### config.mk
export PLATFORM = asap7
export DESIGN_NAME = mem_arbiter
export DESIGN_NICKNAME = d
export VERILOG_FILES = /design/src/rtl/rv32i_types.sv /design/src/rtl/arb_priority.sv /design/src/rtl/mem_arbiter.sv
export SDC_FILE = /design/constraint.sdc
export NUM_CORES = 1
export LEC_CHECK = 0
export BUFFER_PORTS_ARGS = -buffer_cell BUFx4_ASAP7_75t_R
export CORE_MARGIN = 1
export CORE_UTILIZATION = 47
export CORNER = TC
export DETAILED_ROUTE_END_ITERATION = 10
export PLACE_DENSITY = 0.88
export SYNTH_ARGS = -nofsm -noshare
export SYNTH_HDL_FRONTEND = slang
export SYNTH_SLANG_ARGS = --single-unit
export TNS_END_PERCENT = 30
### constraint.sdc
# times in ps, capacitances in fF
create_clock -name clk -period 330 [get_ports clk]
set_input_delay 33 -clock clk [delete_from_list [all_inputs] [get_ports clk]]
set_output_delay 33 -clock clk [all_outputs]
set_load 2 [all_outputs]
### src/rtl/rv32i_types.sv
// Shared types for the rv32i memory subsystem.
package rv32i_types;

  typedef enum logic [1:0] {
    IDLE      = 2'd0,
    SERVE_I   = 2'd1,
    SERVE_LSQ = 2'd2
  } arb_state_t;

endpackage

### src/rtl/arb_priority.sv
// Grant selection between the fetch and LSQ clients.
// MEM_ARB_RR_EN selects round-robin tie-breaking; otherwise LSQ has fixed priority.
module arb_priority (
  input  logic i_req,
  input  logic lsq_req,
  input  logic last_grant,   // 1: LSQ was served last, 0: fetch was served last
  output logic grant_i,
  output logic grant_lsq
);

`ifdef MEM_ARB_RR_EN
  // On a tie, the client that was not served last wins.
  always_comb begin
    grant_i   = 1'b0;
    grant_lsq = 1'b0;
    if (i_req && lsq_req) begin
      grant_i   = last_grant;
      grant_lsq = ~last_grant;
    end else begin
      grant_i   = i_req;
      grant_lsq = lsq_req;
    end
  end
`else
  logic unused_last;
  assign unused_last = last_grant;

  always_comb begin
    grant_lsq = lsq_req;
    grant_i   = i_req & ~lsq_req;
  end
`endif

endmodule

### src/rtl/mem_arbiter.sv
// Two-client (fetch, LSQ) arbiter onto a single downstream memory port.
// Define MEM_ARB_RR_EN for round-robin tie-breaking instead of LSQ fixed priority.
module mem_arbiter
  import rv32i_types::*;
#(
  parameter int width = 32
) (
  input  logic               clk,
  input  logic               rst,
  input  logic               i_mem_read,
  input  logic               i_mem_write,
  input  logic [width/8-1:0] i_mem_byte_enable,
  input  logic [width-1:0]   i_mem_address,
  input  logic [width-1:0]   i_mem_wdata,
  output logic               i_mem_resp,
  output logic [width-1:0]   i_mem_rdata,
  input  logic               lsq_mem_read,
  input  logic               lsq_mem_write,
  input  logic [width/8-1:0] lsq_mem_byte_enable,
  input  logic [width-1:0]   lsq_mem_address,
  input  logic [width-1:0]   lsq_mem_wdata,
  output logic               lsq_mem_resp,
  output logic [width-1:0]   lsq_mem_rdata,
  output logic               pmem_read,
  output logic               pmem_write,
  output logic [width/8-1:0] pmem_byte_enable,
  output logic [width-1:0]   pmem_address,
  output logic [width-1:0]   pmem_wdata,
  input  logic               pmem_resp,
  input  logic [width-1:0]   pmem_rdata
);

  localparam int BW = width / 8;

  arb_state_t        state, state_next;
  logic              r_read, r_write;
  logic [BW-1:0]     r_be;
  logic [width-1:0]  r_addr, r_wdata;
  logic              i_req, lsq_req, grant_i, grant_lsq, take, last_grant;

  assign i_req   = i_mem_read | i_mem_write;
  assign lsq_req = lsq_mem_read | lsq_mem_write;

  arb_priority u_prio (
    .i_req      (i_req),
    .lsq_req    (lsq_req),
    .last_grant (last_grant),
    .grant_i    (grant_i),
    .grant_lsq  (grant_lsq)
  );

  // A completion seen in IDLE never coincides with a new grant.
  assign take = (state == IDLE) && !pmem_resp && (grant_i || grant_lsq);

`ifdef MEM_ARB_RR_EN
  always_ff @(posedge clk or negedge rst) begin
    if (!rst)      last_grant <= 1'b0;
    else if (take) last_grant <= grant_lsq;
  end
`else
  assign last_grant = 1'b0;
`endif

  always_ff @(posedge clk or negedge rst) begin
    if (!rst) state <= IDLE;
    else      state <= state_next;
  end

  always_comb begin
    state_next = state;
    case (state)
      IDLE:              if (take) state_next = grant_lsq ? SERVE_LSQ : SERVE_I;
      SERVE_I, SERVE_LSQ: if (pmem_resp) state_next = IDLE;
      default:           state_next = IDLE;
    endcase
  end

  // Read+write together is latched as a pure write.
  always_ff @(posedge clk or negedge rst) begin
    if (!rst) begin
      r_read  <= 1'b0;
      r_write <= 1'b0;
      r_be    <= '0;
      r_addr  <= '0;
      r_wdata <= '0;
    end else if (take) begin
      if (grant_lsq) begin
        r_read  <= lsq_mem_read & ~lsq_mem_write;
        r_write <= lsq_mem_write;
        r_be    <= lsq_mem_byte_enable;
        r_addr  <= lsq_mem_address;
        r_wdata <= lsq_mem_wdata;
      end else begin
        r_read  <= i_mem_read & ~i_mem_write;
        r_write <= i_mem_write;
        r_be    <= i_mem_byte_enable;
        r_addr  <= i_mem_address;
        r_wdata <= i_mem_wdata;
      end
    end else if ((state != IDLE) && pmem_resp) begin
      r_read  <= 1'b0;
      r_write <= 1'b0;
      r_be    <= '0;
      r_addr  <= '0;
      r_wdata <= '0;
    end
  end

  assign pmem_read        = r_read;
  assign pmem_write       = r_write;
  assign pmem_byte_enable = r_be;
  assign pmem_address     = r_addr;
  assign pmem_wdata       = r_wdata;

  // A client that has dropped its request gets no completion pulse.
  always_comb begin
    i_mem_resp    = 1'b0;
    i_mem_rdata   = '0;
    lsq_mem_resp  = 1'b0;
    lsq_mem_rdata = '0;
    if ((state == SERVE_I) && pmem_resp && i_req) begin
      i_mem_resp  = 1'b1;
      i_mem_rdata = pmem_rdata;
    end
    if ((state == SERVE_LSQ) && pmem_resp && lsq_req) begin
      lsq_mem_resp  = 1'b1;
      lsq_mem_rdata = pmem_rdata;
    end
  end

endmodule

==> results of run 1 <==
## Yosys cell counts
cell / instances / area (µm²)
AND2x2: 134 / 11.7
AND3x1: 2 / 0.175
AND4x1: 2 / 0.204
AND4x2: 1 / 0.117
AO21x1: 4 / 0.350
AOI21x1: 69 / 8.05
BUFx2: 38 / 2.77
BUFx3: 2 / 0.175
BUFx4f: 2 / 0.233
DFFASRHQNx1: 72 / 27.3
INVx1: 74 / 3.24
NAND2x1: 2 / 0.175
NOR2x1: 2 / 0.175
OA211x2: 1 / 0.117
OAI21x1: 68 / 7.93
OR2x2: 2 / 0.175
OR3x1: 68 / 5.95
OR4x1: 1 / 0.102
TIEHIx1: 1 / 0.0437
## placed cells by master, fill, tap and decap left out, drive strengths merged
| master | Yosys | final |
|---|---|---|
| OAI21 | 68 | 68 |
| TIEHI | 1 | 72 |
| INV | 74 | 74 |
| OR2 | 2 | 2 |
| OA211 | 1 | 1 |
| OR4 | 1 | 1 |
| AO21 | 4 | 4 |
| NOR2 | 2 | 2 |
| AND3 | 2 | 2 |
| OR3 | 68 | 68 |
| NAND2 | 2 | 2 |
| BUF | 42 | 406 |
| AOI21 | 69 | 69 |
| AND4 | 3 | 3 |
| DFFASRHQN | 72 | 72 |
| AND2 | 134 | 134 |
## where the power goes
part / leakage, nW / internal (mW) / switching, mW
registers: 11.6 / 0.246 / 0.0240
logic: 89.2 / 0.191 / 0.161
clock network: 1.93 / 0.0851 / 0.0805
## worst max-delay path: cells and delay by family (launching register included)
kind,cells,cell delay [ps]
flops,1,78
buf+inv,3,84
simple gates,2,60
## state kept, by name, indices dropped and copies added (netlist names)
signal	flops
pmem_address	32
pmem_byte_enable	4
pmem_read	1
pmem_wdata	32
pmem_write	1
state	2
## kinds of logic after synthesis
family                 synth area share
AOI/OAI and AO/OA                 0.238
buffers and inverters            0.0930
DFF                               0.396
other                          0.000634
and+or+nand+nor                   0.272
## repair_timing
| item | 4_1_cts | 5_1_grt |
|---|---|---|
| setup endpoints to repair | 1 | 64 |
| pin swaps | 0 | 0 |
| hold endpoints to repair | 52 | 22 |
| gates resized for setup | 1 | 2 |
| setup buffers | 0 | 3 |
| hold buffers | 52 | 17 |
## layer usage
metal / wire, µm / global-route usage / vias to the layer above
M1: - / - / 2532
M2: 640 / 0.250 / 3342
M3: 958 / 0.243 / 554
M4: 353 / 0.0694 / 136
M5: 116 / 0.0399 / 2
M6: 0 / 0 / 0
M7: 0 / 0 / -
## metrics by stage
step                      instances   util  worst slack (ps)  total power, mW  hold WS [ps]
after floorplan                 616      -              84.4            0.451          11.8
after global placement          982  0.728              73.5            0.608          66.1
after detailed placement        982  0.728              69.1            0.613          66.2
after CTS                      1048  0.766             0.593            0.786        0.0143
after global routing           1068  0.777            -0.397            0.816          5.04
final                          1068  0.777              10.4            0.788          4.77
## cell type report
cell class | count | area [µm²]
inverters | 74 | 3.24
tie cells | 72 | 3.15
multi-input cells | 356 | 35.2
repair buffers | 392 | 38.0
fillers | 718 | 31.9
well taps | 88 | 2.57
clock buffers | 14 | 1.59
flip-flops and latches | 72 | 27.3
## path summary, 6_finish.rpt
| path | from | end | slack, ps | depth (start not counted) |
|---|---|---|---|---|
| max | state[1] | lsq_mem_rdata[8] | 10 | 5 |
| min | rst | pmem_address[11] | 5 | 2 |
| max reg2reg | state[1] | pmem_wdata[26] | 64 | 6 |
| min reg2reg | pmem_wdata[27] | pmem_wdata[27] | 67 | 2 |
| max in group asynchronous | rst | pmem_wdata[10] | 257 | 2 |
| min in group clk | pmem_resp | pmem_read | 8 | 3 |
==> metrics.csv, run 1 <==
metric;value;unit
leakage;103;nW
setup_viol;0;
slowest_delay;78;ps
startpoint_type;flip-flop;
final_antenna_net_count;0;
clock_path_buffers;2;
synth_cell_types;19;
rows;44;
drcViolationCount;0;
drive_above_1_share;0.555;
grt_pass1_wl;3140;µm
period_share;0.968;
htreeDepth;3;
cts_tree;done;
worstPathArrival;287;ps
io_buffers;310;
ys_ff_latch;72;
status;completed;
cts_sinks;72;
required;297;ps
track_usage;0.123;
syn_inst;545;
root_buffer;BUFx4;
vias_per_cell;6.15;
synth_warnings;1;
start_util;0.482;
end_kind;primary output;
max-slew-margin-rel;0.242;
design_area;111;µm²
slowest_stage;DFFASRHQNx1;
maxCapViolCount;0;
layout.nets;1152;
max_freq;3130;MHz
die_x;14.1;µm
cp_max_fo;33;
path_cells;INVx1 > AND4x1 > BUFx5 > AND2x2 > BUFx4;
cts_buffers;9;
clock_latency;60;ps
dpl_cell_area;104;µm²
grt_max_degree;73;
min_period;320;ps
wl_per_cell;1.94;µm
grt_pass1_vias;6297;
antenna_cells;0;
netlist_area;69.0;µm²
cts.clk_slew.worst_paths;22;ps
finalWeightedCongestion;0.646;
slew_viol_final;0;
yosysSeqAreaShare;0.396;
tns;0;ps
num_vias;6566;
drt_iter0_drc;173;
die_h;14.1;µm
core;143;µm²
p_per_area;7090;mW/mm²
min_path_type;in2async;
timing_hold_violations_final;0;
overflow;0;
io_pins;311;
worstMarginPinSlew;242;ps
die_area;199;µm²
avgSynthCellArea;0.127;µm²
vdd_drop_max;0.00234;V
crit_type;reg2out;
first_pass_iters;4;
dp_hpwl;1560;µm
areaGrowthSynthToFinish;61.1;%
finalWirelength;2070;µm
skew;3.28;ps
Power figures use the tool's default switching activity.
==> inputs of run 2 (changes only) <==
--- a/config.mk
+++ b/config.mk
@@ -5,10 +5,11 @@
 export SDC_FILE = /design/constraint.sdc
 export NUM_CORES = 1
 export LEC_CHECK = 0
-export BUFFER_PORTS_ARGS = -buffer_cell BUFx4_ASAP7_75t_R
+export BUFFER_PORTS_ARGS = -buffer_cell BUFx3_ASAP7_75t_R
 export CORE_MARGIN = 1
 export CORE_UTILIZATION = 47
 export CORNER = TC
+export CTS_BUF_LIST = BUFx2_ASAP7_75t_R BUFx4_ASAP7_75t_R BUFx8_ASAP7_75t_R
 export DETAILED_ROUTE_END_ITERATION = 10
 export PLACE_DENSITY = 0.88
 export SYNTH_ARGS = -nofsm -noshare
==> run 2 against run 1 <==
  * The flow now finishes with violations (negative hold slack)
  * Via count is 0.24% lower
  * Register-to-register slack worse by 15 ps
  * Total power is 4.5% lower
  * Hold slack worse by 9.3 ps
  * Clock-buffer cell count stayed put
  * Clock power is 12% lower
  * Largest cell class is now multi-input combinational cells
  * Non-clock buffer count is 1 lower
  * Setup slack better by 2.2 ps
==> metrics.csv, run 2 (synthesis results as in run 1) <==
metric;value;unit;change
p_per_area;7070;mW/mm²;was 7090 mW/mm²
maxCapViolCount;0;;unchanged
num_vias;6550;;was 6,566
skew;2.79;ps;was 3.28 ps
cts_buffers;9;;unchanged
violations;negative hold slack;;
finalWirelength;2020;µm;was 2070 µm
mostFrequentLayoutCells;BUFx3, AND2x2, INVx1, BUFx2;;was BUFx4, AND2x2, INVx1
wl_per_cell;1.89;µm;was 1.94 µm
antenna_cells;0;;unchanged
areaGrowthSynthToFinish;54.3;%;was 61.1%
vias_per_cell;6.13;;was 6.15
period_share;0.962;;was 0.968
worstPathArrival;284;ps;was 287 ps
min_path_type;in2async;;unchanged
layout.nets;1151;;was 1,152
required;297;ps;about the same
drt_iter0_drc;192;;was 173
max_freq;3150;MHz;was 3130 MHz
start_util;0.482;;unchanged
mostFrequentLayoutCell;BUFx3;;was BUFx4
crit_type;reg2out;;unchanged
leakage;96.3;nW;was 103 nW
fillers;746;;was 718
die_h;14.1;µm;unchanged
track_usage;0.122;;was 0.123
rsz0062_at_grt;no;;
regArea;27.3;µm²;unchanged
tns;0;ps;unchanged
status;complete, but fails checks;;was completed
io_pins;311;;unchanged
multi_input_area;35.3;µm²;was 35.2 µm²
clock_path_buffers;2;;unchanged
pre_cts_ws;59.5;ps;was 69.1 ps
cp_max_fo;33;;unchanged
rows;44;;unchanged
final_antenna_net_count;0;;unchanged
drive_above_1_share;0.556;;was 0.555
path_delay_family;buffers and inverters;;unchanged
stdcell_count;1068;;unchanged
setup_viol;0;;unchanged
min_period;317;ps;was 320 ps
grt_pass1_vias;6481;;was 6,297
slowest_delay;77;ps;was 78 ps
vdd_drop_max;0.00255;V;was 0.00234 V
startpoint_type;flip-flop;;unchanged
die_x;14.1;µm;unchanged
slowest_stage;DFFASRHQNx1;;unchanged
die_area;199;µm²;unchanged
cts_tree;done;;unchanged
crit_buf_inv;3;;unchanged
io_buffers;310;;unchanged
hold_slack;-4.54;ps;was 4.77 ps
dp_cells;981;;was 982
max-slew-margin-rel;0.0540;;was 0.242
overflow;0;;unchanged
worst_slack;12.6;ps;was 10.4 ps
drcViolationCount;0;;unchanged
root_buffer;BUFx4;;unchanged
first_pass_iters;3;;was 4
timing_hold_violations_final;3;;was 0
worstMarginPinSlew;303;ps;was 242 ps
slew_viol_final;0;;unchanged
grt_pass1_wl;3130;µm;was 3140 µm
finalWeightedCongestion;0.605;;was 0.646
clock_latency;60;ps;about the same
htreeDepth;3;;unchanged
cts.clk_slew.worst_paths;22;ps;about the same
core;143;µm²;unchanged
path_cells;INVx1 > AND4x1 > BUFx4f > AND2x2 > BUFx3;;was INVx1 > AND4x1 > BUFx5 > AND2x2 > BUFx4
end_kind;primary output;;unchanged
grt_max_degree;73;;unchanged
cts_sinks;72;;unchanged
dp_hpwl;1500;µm;was 1560 µm
## run 2: cell count changes in the layout (fill, tap and decap cells not counted), moves of 2 or more
cell    previous run  this run
BUFx4            319         9
BUFx6f             3         5
BUFx8              3         0
BUFx2             71        74
BUFx3              8       315
## run 2: what timing repair did
item                                    4_1_cts  5_1_grt
setup buffers                                 0        3
hold buffers                                 69        0
gates resized for setup                       1        1
pin swaps                                     0        0
endpoints found under the hold margin        69        0
endpoints found under the setup margin       22       54
## run 2: path summary, 6_finish.rpt
check / cells past startpoint / from / endpoint / slack, ps
max reg2reg: 6 / state[1] / pmem_address[5] / 49
max in group asynchronous: 1 / rst / state[0] / 270
min reg2reg: 2 / pmem_wdata[0] / pmem_wdata[0] / 67
min in group clk: 4 / i_mem_address[9] / pmem_address[9] / 5
max: 5 / state[0] / i_mem_rdata[11] / 13
min: 1 / rst / pmem_address[11] / -5
## run 2: power by group
part / internal [mW] / leakage (nW) / switching [mW]
sequential: 0.246 / 11.6 / 0.0240
clock: 0.0645 / 1.47 / 0.0819
combinational: 0.173 / 83.2 / 0.163
total: 0.483 / 96.3 / 0.269
## run 2: area by class of cell
| class | count | share of cell area |
|---|---|---|
| Clock buffer | 14 | 0.0120 |
| Clock inverter | 1 | 0.000548 |
| Inverter | 74 | 0.0304 |
| Multi-Input combinational cell | 356 | 0.331 |
| Sequential cell | 72 | 0.256 |
| Tap cell | 88 | 0.0241 |
| Tie cell | 72 | 0.0296 |
| Timing Repair Buffer | 391 | 0.316 |
## run 2: worst register-to-register path, delay by kind of cell (launching register included)
kind / cells / stage delay, ps
flops: 1 / 65
simple gates: 2 / 39
buf+inv: 3 / 85
compound gates: 1 / 73
## run 2: per-layer routing
metal  share of wire  GRT usage  vias up  wire, µm
M7                 0          0        -         0
M6                 0          0        0         0
M5             0.059     0.0441        0       120
M4              0.18     0.0656      129       354
M3              0.46      0.244      565       934
M2              0.30      0.244     3325       608
M1                 -          -     2531         -
## run 2: stage by stage
stage | hold slack [ps] | power [mW] | instance area, µm² | util
final | -4.54 | 0.753 | 106 | 0.744
after CTS | 4.06 | 0.753 | 106 | 0.742
after global routing | 2.36 | 0.778 | 106 | 0.744
after floorplan | 11.8 | 0.451 | 72.1 | -
after global placement | 57.5 | 0.592 | 99.8 | 0.698
after detailed placement | 57.8 | 0.595 | 99.8 | 0.698
==> inputs of run 3 (changes only) <==
--- a/config.mk
+++ b/config.mk
@@ -5,13 +5,13 @@
 export SDC_FILE = /design/constraint.sdc
 export NUM_CORES = 1
 export LEC_CHECK = 0
-export BUFFER_PORTS_ARGS = -buffer_cell BUFx3_ASAP7_75t_R
 export CORE_MARGIN = 1
-export CORE_UTILIZATION = 47
+export CORE_UTILIZATION = 60
 export CORNER = TC
 export CTS_BUF_LIST = BUFx2_ASAP7_75t_R BUFx4_ASAP7_75t_R BUFx8_ASAP7_75t_R
 export DETAILED_ROUTE_END_ITERATION = 10
-export PLACE_DENSITY = 0.88
+export DONT_BUFFER_PORTS = 1
+export PLACE_DENSITY = 0.82
 export SYNTH_ARGS = -nofsm -noshare
 export SYNTH_HDL_FRONTEND = slang
 export SYNTH_SLANG_ARGS = --single-unit
==> run 3 against run 2 <==
  * The flow now finishes without violations
  * Final area down 20%
  * Die area is 19% lower
  * Setup slack got worse by 0.90 ps
  * Largest power group is now sequential cells
==> metrics.csv, run 3 (synthesis results as in run 1) <==
metric;value;unit;change
status;completed;;was complete, but fails checks
grt_max_degree;70;;was 73
die_area;162;µm²;was 199 µm²
drive_above_1_share;0.423;;was 0.556
reg2reg_slack;61;ps;was 49 ps
io_buffers;0;;was 310
cts.clk_slew.worst_paths;27;ps;was 22 ps
drt_iter0_drc;147;;was 192
finalWirelength;1880;µm;was 2020 µm
required;297;ps;about the same
timing_hold_violations_final;0;;was 3
num_vias;5914;;was 6,550
die_x;12.7;µm;was 14.1 µm
mostFrequentLayoutCells;BUFx2, AND2x2, INVx1;;was BUFx3, AND2x2, INVx1, BUFx2
grt_pass1_wl;2840;µm;was 3130 µm
slew_viol_final;0;;unchanged
first_pass_iters;4;;was 3
io_pins;311;;unchanged
period_share;0.965;;was 0.962
maxCapViolCount;0;;unchanged
crit_type;reg2out;;unchanged
overflow;0;;unchanged
clock_path_buffers;2;;unchanged
skew;3.41;ps;was 2.79 ps
leakage;63.2;nW;was 96.3 nW
finalWeightedCongestion;0.552;;was 0.605
min_period;318;ps;was 317 ps
max_freq;3140;MHz;was 3150 MHz
drcViolationCount;0;;unchanged
start_util;0.613;;was 0.482
wl_per_cell;2.26;µm;was 1.89 µm
cp_max_fo;33;;unchanged
p_per_area;7910;mW/mm²;was 7070 mW/mm²
dp_hpwl;1280;µm;was 1500 µm
rsz0062_at_grt;no;;unchanged
root_buffer;BUFx4;;unchanged
worstPathArrival;285;ps;was 284 ps
final_antenna_net_count;0;;unchanged
final_core_util;0.757;;was 0.744
cts_sinks;72;;unchanged
clock_latency;62;ps;was 60 ps
grt_pass1_vias;5596;;was 6,481
fillers;486;;was 746
cts_buffers;9;;unchanged
htreeDepth;3;;unchanged
core;113;µm²;was 143 µm²
antenna_cells;0;;unchanged
worstMarginPinSlew;211;ps;was 303 ps
areaGrowthSynthToFinish;23.5;%;was 54.3%
startpoint_type;flip-flop;;unchanged
die_h;12.7;µm;was 14.1 µm
layout.nets;926;;was 1,151
track_usage;0.134;;was 0.122
tns;0;ps;unchanged
mostFrequentLayoutCell;BUFx2;;was BUFx3
rows;39;;was 44
min_path_type;in2reg;;was in2async
cts_tree;done;;unchanged
end_kind;primary output;;unchanged
setup_viol;0;;unchanged
vdd_drop_max;0.00391;V;was 0.00255 V
max-slew-margin-rel;0.339;;was 0.0540
vias_per_cell;7.10;;was 6.13
run 3: cell types whose count changed in the layout (fill, tap and decap cells not counted), moves of 2 or more:
cell | previous run | this run
BUFx2 | 74 | 153
BUFx3 | 315 | 9
BUFx6f | 5 | 3
INVx3 | 0 | 2
INVx4 | 0 | 2
INVx6 | 0 | 2
run 3: worst max-delay path, stage by stage (launching register included):
cell and delay (ps):
DFFASRHQNx1 81, INVx1 22, AND4x1 31, BUFx3 44, AND2x2 38
run 3: final timing paths:
path	from	to	cells after the start
worst min-delay path	i_mem_address[27]	pmem_address[27]	4
worst max-delay path	state[1]	lsq_mem_rdata[1]	4
worst max register to register	state[1]	pmem_address[25]	6
min in group asynchronous	rst	pmem_address[15]	3
max in group asynchronous	rst	pmem_wdata[11]	4
worst min register to register	pmem_wdata[31]	pmem_wdata[31]	2
run 3: metal layers:
layer | global-route usage | routed length [µm] | vias to the layer above
M1 | - | - | 2081
M2 | 0.260 | 521 | 3017
M3 | 0.270 | 900 | 635
M4 | 0.0601 | 285 | 181
M5 | 0.0749 | 173 | 0
M6 | 0 | 0 | 0
M7 | 0 | 0 | -
run 3: layout make-up:
cell class | count | area, µm² | share of cell area
clock inverters | 6 | 0.554 | 0.00650
well taps | 78 | 2.27 | 0.0267
repair buffers | 166 | 12.6 | 0.147
flip-flops and latches | 72 | 27.3 | 0.320
tie cells | 72 | 3.15 | 0.0370
clock buffers | 9 | 0.919 | 0.0108
multi-input cells | 356 | 35.2 | 0.414
inverters | 74 | 3.24 | 0.0380
run 3: through the flow:
step	area, µm²	cells	hold slack, ps	setup WS (ps)	total power, mW
global route	85.2	833	0.120	1.44	0.696
CTS	84.0	816	-26.8	13.3	0.666
finish	85.2	833	0.707	11.7	0.674
floorplan	72.1	616	11.8	84.4	0.451
global placement	72.4	664	13.1	90.9	0.466
detailed placement	72.4	664	13.0	85.5	0.470
run 3: timing repair:
action / in CTS / in global routing
hold buffers: 137 / 17
hold endpoints to repair: 143 / 12
setup buffers: 0 / 0
run 3: power breakdown:
part           internal, mW  switching (mW)  leakage (nW)
clock network        0.0588          0.0995          1.74
logic                0.0997           0.145          49.8
registers             0.245          0.0254          11.6
